===== src/rtl/sfu_pkg.sv =====
// Shared constants and types for the SFU front-end blocks.
package sfu_pkg;

    localparam int SFU_DATA_W   = 32;
    localparam int EXP2_LATENCY = 6;
    localparam int SFU_NUM_REQ  = 4;

    localparam logic [SFU_DATA_W-1:0] FP32_ONE  = 32'h3F80_0000;
    localparam logic [SFU_DATA_W-1:0] FP32_INF  = 32'h7F80_0000;
    localparam logic [SFU_DATA_W-1:0] FP32_ZERO = 32'h0000_0000;

    typedef logic [$clog2(SFU_NUM_REQ)-1:0] sfu_tag_t;

endpackage


===== src/rtl/sfu_exp2_arbiter_rr.sv =====
// Round-robin arbiter: searches upward from the requester after the last one
// accepted; the pointer only moves when the grant is actually taken.
module rr_arbiter #(
    parameter int NUM_REQ = 4,
    parameter int TAG_W   = $clog2(NUM_REQ)
) (
    input  logic               clk,
    input  logic               rst,
    input  logic [NUM_REQ-1:0] req,
    input  logic               advance,
    output logic [NUM_REQ-1:0] grant,
    output logic [TAG_W-1:0]   grant_idx
);

    logic [TAG_W-1:0] rr_ptr;
    logic [TAG_W-1:0] sel;
    logic             found;

    always_comb begin
        grant     = '0;
        grant_idx = '0;
        found     = 1'b0;
        sel       = '0;
        for (int k = 1; k <= NUM_REQ; k++) begin
            sel = TAG_W'((int'(rr_ptr) + k) % NUM_REQ);
            if (!found && req[sel]) begin
                found      = 1'b1;
                grant[sel] = 1'b1;
                grant_idx  = sel;
            end
        end
    end

    // Reset to the last index so requester 0 has priority after reset.
    always_ff @(posedge clk or posedge rst) begin
        if (rst) begin
            rr_ptr <= TAG_W'(NUM_REQ - 1);
        end else if (advance) begin
            rr_ptr <= grant_idx;
        end
    end

endmodule


===== src/rtl/sfu_exp2_arbiter.sv =====
// Shares one pipelined 2^x unit among NUM_REQ requesters; a shadow valid/tag
// pipeline mirrors the unit so each result is routed to its issuer.
module sfu_exp2_arbiter
    import sfu_pkg::*;
#(
    parameter int NUM_REQ    = SFU_NUM_REQ,
    parameter int DATA_WIDTH = SFU_DATA_W,
    parameter int LATENCY    = EXP2_LATENCY,
    parameter int TAG_W      = $clog2(NUM_REQ),
    parameter int CNT_W      = $clog2(LATENCY + 1)
) (
    input  logic                          clk,
    input  logic                          rst,
    input  logic [NUM_REQ-1:0]            req_valid,
    output logic [NUM_REQ-1:0]            req_ready,
    input  logic [NUM_REQ*DATA_WIDTH-1:0] req_data,
    output logic [NUM_REQ-1:0]            resp_valid,
    input  logic [NUM_REQ-1:0]            resp_ready,
    output logic [DATA_WIDTH-1:0]         resp_data,
    output logic [DATA_WIDTH-1:0]         exp_operand,
    output logic                          exp_vld_in,
    output logic                          exp_en,
    input  logic [DATA_WIDTH-1:0]         exp_result,
    input  logic                          exp_vld_out,
    output logic                          busy,
    output logic [CNT_W-1:0]              inflight,
    output logic                          err
);

    logic [LATENCY-1:0] vld_sr;
    logic [TAG_W-1:0]   tag_sr [LATENCY];
    logic               head_vld;
    logic [TAG_W-1:0]   head_tag;
    logic               stall;
    logic [NUM_REQ-1:0] grant;
    logic [TAG_W-1:0]   grant_idx;
    logic               rsp_hs;

    assign head_vld = vld_sr[LATENCY-1];
    assign head_tag = tag_sr[LATENCY-1];

    // A head result whose owner is not ready freezes the whole unit.
    assign stall      = head_vld & ~resp_ready[head_tag];
    assign exp_en     = ~stall;
    assign exp_vld_in = exp_en & (|req_valid);
    assign req_ready  = exp_en ? grant : '0;
    assign resp_data  = exp_result;
    assign rsp_hs     = |(resp_valid & resp_ready);
    assign busy       = (inflight != '0);

    always_comb begin
        for (int i = 0; i < NUM_REQ; i++) begin
            resp_valid[i] = head_vld && (head_tag == TAG_W'(i));
        end
    end

    always_comb begin
        exp_operand = '0;
        for (int i = 0; i < NUM_REQ; i++) begin
            if (grant[i]) begin
                exp_operand = req_data[i*DATA_WIDTH +: DATA_WIDTH];
            end
        end
    end

    rr_arbiter #(
        .NUM_REQ (NUM_REQ),
        .TAG_W   (TAG_W)
    ) u_rr (
        .clk       (clk),
        .rst       (rst),
        .req       (req_valid),
        .advance   (exp_vld_in),
        .grant     (grant),
        .grant_idx (grant_idx)
    );

    always_ff @(posedge clk or posedge rst) begin
        if (rst) begin
            vld_sr <= '0;
            for (int k = 0; k < LATENCY; k++) begin
                tag_sr[k] <= '0;
            end
        end else if (exp_en) begin
            vld_sr    <= {vld_sr[LATENCY-2:0], exp_vld_in};
            tag_sr[0] <= grant_idx;
            for (int k = 1; k < LATENCY; k++) begin
                tag_sr[k] <= tag_sr[k-1];
            end
        end
    end

    // Counter overflow/underflow and unit/shadow disagreement are all fatal bookkeeping errors.
    always_ff @(posedge clk or posedge rst) begin
        if (rst) begin
            inflight <= '0;
            err      <= 1'b0;
        end else begin
            if (exp_vld_in && !rsp_hs) begin
                if (inflight == CNT_W'(LATENCY)) begin
                    err <= 1'b1;
                end else begin
                    inflight <= inflight + CNT_W'(1);
                end
            end else if (!exp_vld_in && rsp_hs) begin
                if (inflight == '0) begin
                    err <= 1'b1;
                end else begin
                    inflight <= inflight - CNT_W'(1);
                end
            end
            if (exp_en && (exp_vld_out != head_vld)) begin
                err <= 1'b1;
            end
        end
    end

endmodule


===== config.mk =====
export PLATFORM = ihp-sg13g2
export DESIGN_NAME = sfu_exp2_arbiter
export DESIGN_NICKNAME = d
export VERILOG_FILES = /design/src/rtl/sfu_pkg.sv /design/src/rtl/sfu_exp2_arbiter_rr.sv /design/src/rtl/sfu_exp2_arbiter.sv
export SDC_FILE = /design/constraint.sdc
export NUM_CORES = 1
export LEC_CHECK = 0
export BUFFER_PORTS_ARGS = -buffer_cell sg13g2_buf_2
export CORE_UTILIZATION = 45
export DETAILED_ROUTE_END_ITERATION = 10
export HOLD_SLACK_MARGIN = 0.05
export PLACE_DENSITY_LB_ADDON = 0.15
export SLEW_MARGIN = 20
export SYNTH_ARGS = -nofsm -noshare
export SYNTH_HDL_FRONTEND = slang
export SYNTH_HIERARCHICAL = 1
export SYNTH_SLANG_ARGS = --single-unit

===== constraint.sdc =====
create_clock -name clk -period 2.65 [get_ports clk]
set_clock_uncertainty 0.15 [all_clocks]
set_input_delay 0.3975 -clock clk [delete_from_list [all_inputs] [get_ports clk]]
set_output_delay 0.3975 -clock clk [all_outputs]
set_load 0.01 [all_outputs]

==> results of run 1 <==
[kinds of logic (layout without fill, tap and decap cells)]
family / count (synthesis) / in the layout
DFF: 24 / 24
AOI/OAI and AO/OA: 91 / 91
and+or+nand+nor: 109 / 109
muxes: 48 / 48
buffers and inverters: 67 / 245
[power by group through the flow]
stage | sequential (mW) | combinational [mW] | clock, mW
6_report | 0.779 | 1.31 | 0.143
5_1_grt | 0.796 | 1.43 | 0.158
4_1_cts | 0.779 | 1.31 | 0.147
3_5_place_dp | 0.785 | 1.31 | 0
3_3_place_gp | 0.781 | 1.29 | 0
2_1_floorplan | 0.762 | 0.949 | 0
[flip-flops by register name, indices dropped and copies added, names as in the netlist]
signal / cells
err: 1
tag_sr: 10
vld_sr: 6
inflight: 3
u_rr/rr_ptr: 2
head_tag: 2
[path summary, 6_finish.rpt]
path                             endpoint  depth (start not counted)  slack [ps]          from
max in group asynchronous             err                          3        1730           rst
min in group asynchronous  u_rr/rr_ptr[1]                          2         280           rst
hold reg to reg                 vld_sr[5]                          1         140     vld_sr[4]
setup reg to reg                vld_sr[1]                          6        1000   head_tag[0]
hold / removal                  vld_sr[5]                          1         140     vld_sr[4]
setup / recovery           exp_operand[6]                         13         300  req_valid[3]
[cell usage in the layout, fill, tap and decap left out, types with 2 or more instances in the layout]
| master | n |
|---|---|
| a21o_1 | 2 |
| a21oi_1 | 6 |
| a21oi_2 | 2 |
| a221oi_1 | 4 |
| a22oi_1 | 34 |
| and2_1 | 9 |
| and3_1 | 3 |
| buf_1 | 39 |
| buf_2 | 192 |
| buf_4 | 6 |
| dfrbpq_1 | 24 |
| inv_1 | 7 |
| mux2_1 | 47 |
| nand2_1 | 37 |
| nand2b_1 | 5 |
| nand3_1 | 2 |
| nor2_1 | 5 |
| nor2_2 | 2 |
| nor2b_1 | 34 |
| nor3_1 | 3 |
| o21ai_1 | 43 |
| or2_1 | 2 |
[layer usage]
layer | GRT usage (%) | up-vias | routed length, microns
Metal1 | - | 1546 | -
Metal2 | 25.8 | 1398 | 7680
Metal3 | 15.0 | 58 | 6010
Metal4 | 0.438 | 2 | 303
Metal5 | 0 | - | 0
[critical path, stage by stage]
cell	delay [ps]
buf_2	80
buf_1	110
or2_1	140
o21ai_1	50
a22oi_1	70
nor2b_1	140
buf_1	180
buf_1	190
nor2b_1	70
a22oi_1	80
o21ai_1	80
mux2_1	120
buf_2	90
[layout make-up]
class                           count  share of cell area, %
Multi-Input combinational cell    248                   45.4
Timing Repair Buffer              232                   33.3
Sequential cell                    24                   19.2
Clock buffer                        5                   1.18
Inverter                            8                  0.918
==> results.json, run 1 <==
{
  "dieArea_sq_um": 18400,
  "worstPathMaxFanout": 8,
  "synth-simple-area-share_pct": 21.3,
  "htreeDepth": 2,
  "diodes": 0,
  "fanout_violations": 0,
  "tightest_slew_ps": 328,
  "drtPass1Iterations": 4,
  "clock_latency_ps": 190,
  "grt_max_degree": 9,
  "rsz0062_at_grt": "no",
  "syn-num-nets": 510,
  "cts_setup_buffers": 0,
  "yosysMostFrequentCell": "buf_1",
  "dp_hpwl_mm": 12.2,
  "final_max_slew_viol_count": 0,
  "intPower_mw": 1.45,
  "synth_comb_area_leader": "simple AND/OR/NAND/NOR gates",
  "ant_nets": 0,
  "p_comb_share_pct": 58.7,
  "hold_violations": 0,
  "grt_pass1_wl_mm": 20.4,
  "grt_pass1_vias": 2940,
  "routedWlPerCell_microns": 27.1,
  "avgSynthCellArea_sq_um": 13.4,
  "drc": 0,
  "antenna_found_initial": 0,
  "switching_share_pct": 35.2,
  "leakagePower_nw": 265,
  "dp_cells": 512,
  "ys.flop_type": "dfrbpq_1",
  "io_buffers": 185,
  "clock_power_share_pct": 6.4,
  "cp.arrival_ps": 1800,
  "syn_to_final_growth_pct": 34.8,
  "ioPinCount": 250,
  "synth_seq_cells": 24,
  "synth_compound_area_share_pct": 20.4,
  "synth-xor-area-share_pct": 0,
  "p_per_area_nw_per_um2": 364,
  "hp-class": "reg2reg",
  "syn_inst": 339,
  "cts_sinks": 24,
  "ys_seq_area_share_pct": 25.9,
  "wl_mm": 14.0,
  "start_util_pct": 46.3,
  "fp-row-count": 26,
  "clockRootBuffer": "buf_4",
  "dr.first_iter.drc_count": 147,
  "multiInputGateArea_sq_um": 2790,
  "hold_ws_ps": 139,
  "ctsResizeCount": 0,
  "synth_top_area_cell": "dfrbpq_1",
  "cp-start-kind": "input pin",
  "grt_overflow": 0,
  "end_kind": "output port",
  "core_sq_um": 9810,
  "switching_power_mw": 0.786,
  "numCtsBuffers": 5,
  "setup_slack_ps": 303,
  "clkTransAtPathRegs_ps": 40,
  "yosys_warnings": 4,
  "p_seq_share_pct": 34.9,
  "instances_no_fill": 517,
  "fmax_mhz": 426,
  "viasPerCell": 5.81,
  "relSlewSlack_pct": 86.9,
  "maxCapViolations": 0,
  "die_w_microns": 136,
  "cp.required_ps": 2100,
  "regArea_sq_um": 1180,
  "track_usage_pct": 9.98,
  "netlist_area_sq_um": 4550,
  "die_h_microns": 136,
  "fin_area_sq_um": 6130,
  "synth_mux_area_share_pct": 19.6,
  "final_util_pct": 62.5,
  "drive_above_1_share_pct": 39.7,
  "report.power.total_mw": 2.23,
  "synth_area_leaders": "dfrbpq_1 26%, mux2_1 19%, buf_1 8.6%, o21ai_1 8.6%, a22oi_1 8.1%",
  "ir_drop_mv": 3.98,
  "nets": 690,
  "cts_tree": "done",
  "gp_congestion": 0.551,
  "setup_viol": 0,
  "netlist_top_cells_count": "54 x buf_1, 47 x mux2_1, 43 x o21ai_1",
  "critical_path_class": "in2out",
  "finalCriticalPeriod_ps": 2350,
  "nFillCells": 564,
  "vias": 3004,
  "placed_cell_area_sq_um": 6060,
  "post-route-period-util_pct": 88.6,
  "clockBufferDepth": 2,
  "synth_top_cell_area_share_pct": 25.9,
  "taps": 0,
  "ctsHoldBuffers": 0,
  "synth_cell_type_count": 33,
  "setup_tns_ps": 0,
  "pre_cts_ws_ps": 303,
  "outcome": "complete, no violations"
}
Power figures use the tool's default switching activity.
==> run 2, diff against run 1 <==
--- a/config.mk
+++ b/config.mk
@@ -10,6 +10,7 @@
 export DETAILED_ROUTE_END_ITERATION = 10
 export HOLD_SLACK_MARGIN = 0.05
 export PLACE_DENSITY_LB_ADDON = 0.15
+export REMOVE_ABC_BUFFERS = 1
 export SLEW_MARGIN = 20
 export SYNTH_ARGS = -nofsm -noshare
 export SYNTH_HDL_FRONTEND = slang
==> results.json, run 2 (same netlist as run 1, synthesis figures left out) <==
{
  "outcome": "complete, no violations",
  "tightest_slew_ps": 275,
  "worstPathCellList": "buf_2 -> buf_1 -> or2_1 -> o21ai_1 -> a22oi_1 -> nor2b_1 -> buf_1 -> buf_1 -> nor2b_1 -> a22oi_1 -> o21ai_1 -> mux2_1 -> buf_2",
  "top_regs": "tag_sr (10), vld_sr (6), inflight (3)",
  "relSlewSlack_pct": 89.0,
  "track_usage_pct": 11.4,
  "highest_layer": "Metal4",
  "top_register": "tag_sr",
  "cp.arrival_ps": 1790,
  "io_buffers": 185,
  "dr.first_iter.drc_count": 191,
  "ir_drop_mv": 2.67,
  "die_h_microns": 136,
  "grt_pass1_wl_mm": 22.3,
  "fanout_violations": 0,
  "final_common_cell": "buf_2",
  "die_w_microns": 136,
  "routedLengthmetal2_mm": 7.80,
  "gp_congestion": 0.655,
  "ant_nets": 0,
  "cts_tree": "done",
  "cp.required_ps": 2100,
  "rsz0062_at_grt": "no",
  "numCtsBuffers": 5,
  "worstPathMaxFanout": 8,
  "path_common_cell": "buf_1",
  "cp-start-kind": "input pin",
  "clockBufferDepth": 2,
  "wl_metal3_mm": 7.51,
  "cts_setup_buffers": 0,
  "core_sq_um": 9810,
  "clock_latency_ps": 190,
  "htreeDepth": 2,
  "drive_above_1_share_pct": 39.1,
  "clkTransAtPathRegs_ps": 40,
  "start_util_pct": 46.3,
  "post-route-period-util_pct": 88.3,
  "grt_max_degree": 9,
  "report.power.total_mw": 2.24,
  "final_cell_mix": "188 x buf_2, 47 x mux2_1, 43 x o21ai_1",
  "syn_to_final_growth_pct": 35.2,
  "ioPinCount": 250,
  "diodes": 0,
  "ctsResizeCount": 0,
  "viasPerCell": 5.85,
  "hp-class": "reg2reg",
  "drc": 0,
  "final_max_slew_viol_count": 0,
  "fp-row-count": 26,
  "maxCapViolations": 0,
  "routedWlPerCell_microns": 30.4,
  "wl_mm": 15.7,
  "taps": 0,
  "p_per_area_nw_per_um2": 364,
  "largest_reg_flops": 10,
  "cts_sinks": 24,
  "dp_hpwl_mm": 14.0,
  "cp_slowest_cell": "buf_1",
  "setup_tns_ps": 0,
  "drtPass1Iterations": 4,
  "hold_violations": 0,
  "dieArea_sq_um": 18400,
  "ctsHoldBuffers": 0,
  "regArea_sq_um": 1180,
  "grt_overflow": 0,
  "final_util_pct": 62.6,
  "vias": 3022,
  "crit_path_max_incr_delay_ps": 190,
  "multiInputGateArea_sq_um": 2790,
  "nFillCells": 559,
  "leakagePower_nw": 267,
  "clockRootBuffer": "buf_4",
  "antenna_found_initial": 0,
  "setup_viol": 0,
  "grt_pass1_vias": 2979,
  "fmax_mhz": 427,
  "end_kind": "output port",
  "dr_wl_metal4_microns": 428,
  "nets": 690,
  "critical_path_class": "in2out",
  "finalCriticalPeriod_ps": 2340
}
## run 2: cell count changes in the layout (fill, tap and decap cells not counted)
cell | previous run | this run
buf_2 | 192 | 188
buf_1 | 39 | 42
buf_8 | 0 | 2
buf_4 | 6 | 5
## run 2: power by group
| group | total [mW] | internal [mW] | switching [mW] |
|---|---|---|---|
| registers | 0.781 | 0.696 | 0.0846 |
| logic | 1.31 | 0.688 | 0.624 |
| clock network | 0.143 | 0.0695 | 0.0732 |
## run 2: stage by stage
| step | std cells | area [sq um] | hold WS [ps] | setup slack [ps] |
|---|---|---|---|---|
| detailed placement | 512 | 6070 | 126 | 269 |
| floorplan | 280 | 4020 | 112 | -295 |
| CTS | 517 | 6150 | 141 | 265 |
| global route | 517 | 6150 | 164 | 125 |
| global placement | 511 | 6070 | 123 | 377 |
| finish | 517 | 6150 | 137 | 310 |
## run 2: critical path, delay by kind of cell
family                 cells  cell delay, ps
AOI/OAI and AO/OA          4             280
and+or+nand+nor            3             330
buffers and inverters      5             650
muxes                      1             120
## run 2: area by class of cell
cell class                 count  share of cell area (%)
sequential                    24                    19.1
clock buffer                   5                    1.18
multi-input combinational    248                    45.3
timing repair buffer         232                    33.5
inverter                       8                   0.915
## run 2: layer usage
metal,vias up,global-route usage (%)
Metal1,1544,-
Metal5,-,0
Metal4,0,0
Metal3,97,18.9
Metal2,1381,27.6
## run 2: path summary, 6_finish.rpt
check,start,to,slack [ps],cells past startpoint
max,req_valid[3],exp_operand[1],310,13
min,vld_sr[4],vld_sr[5],140,1
max reg2reg,head_tag[0],vld_sr[1],920,6
min reg2reg,vld_sr[4],vld_sr[5],140,1
max in group asynchronous,rst,head_tag[0],1530,4
min in group asynchronous,rst,u_rr/rr_ptr[0],290,2
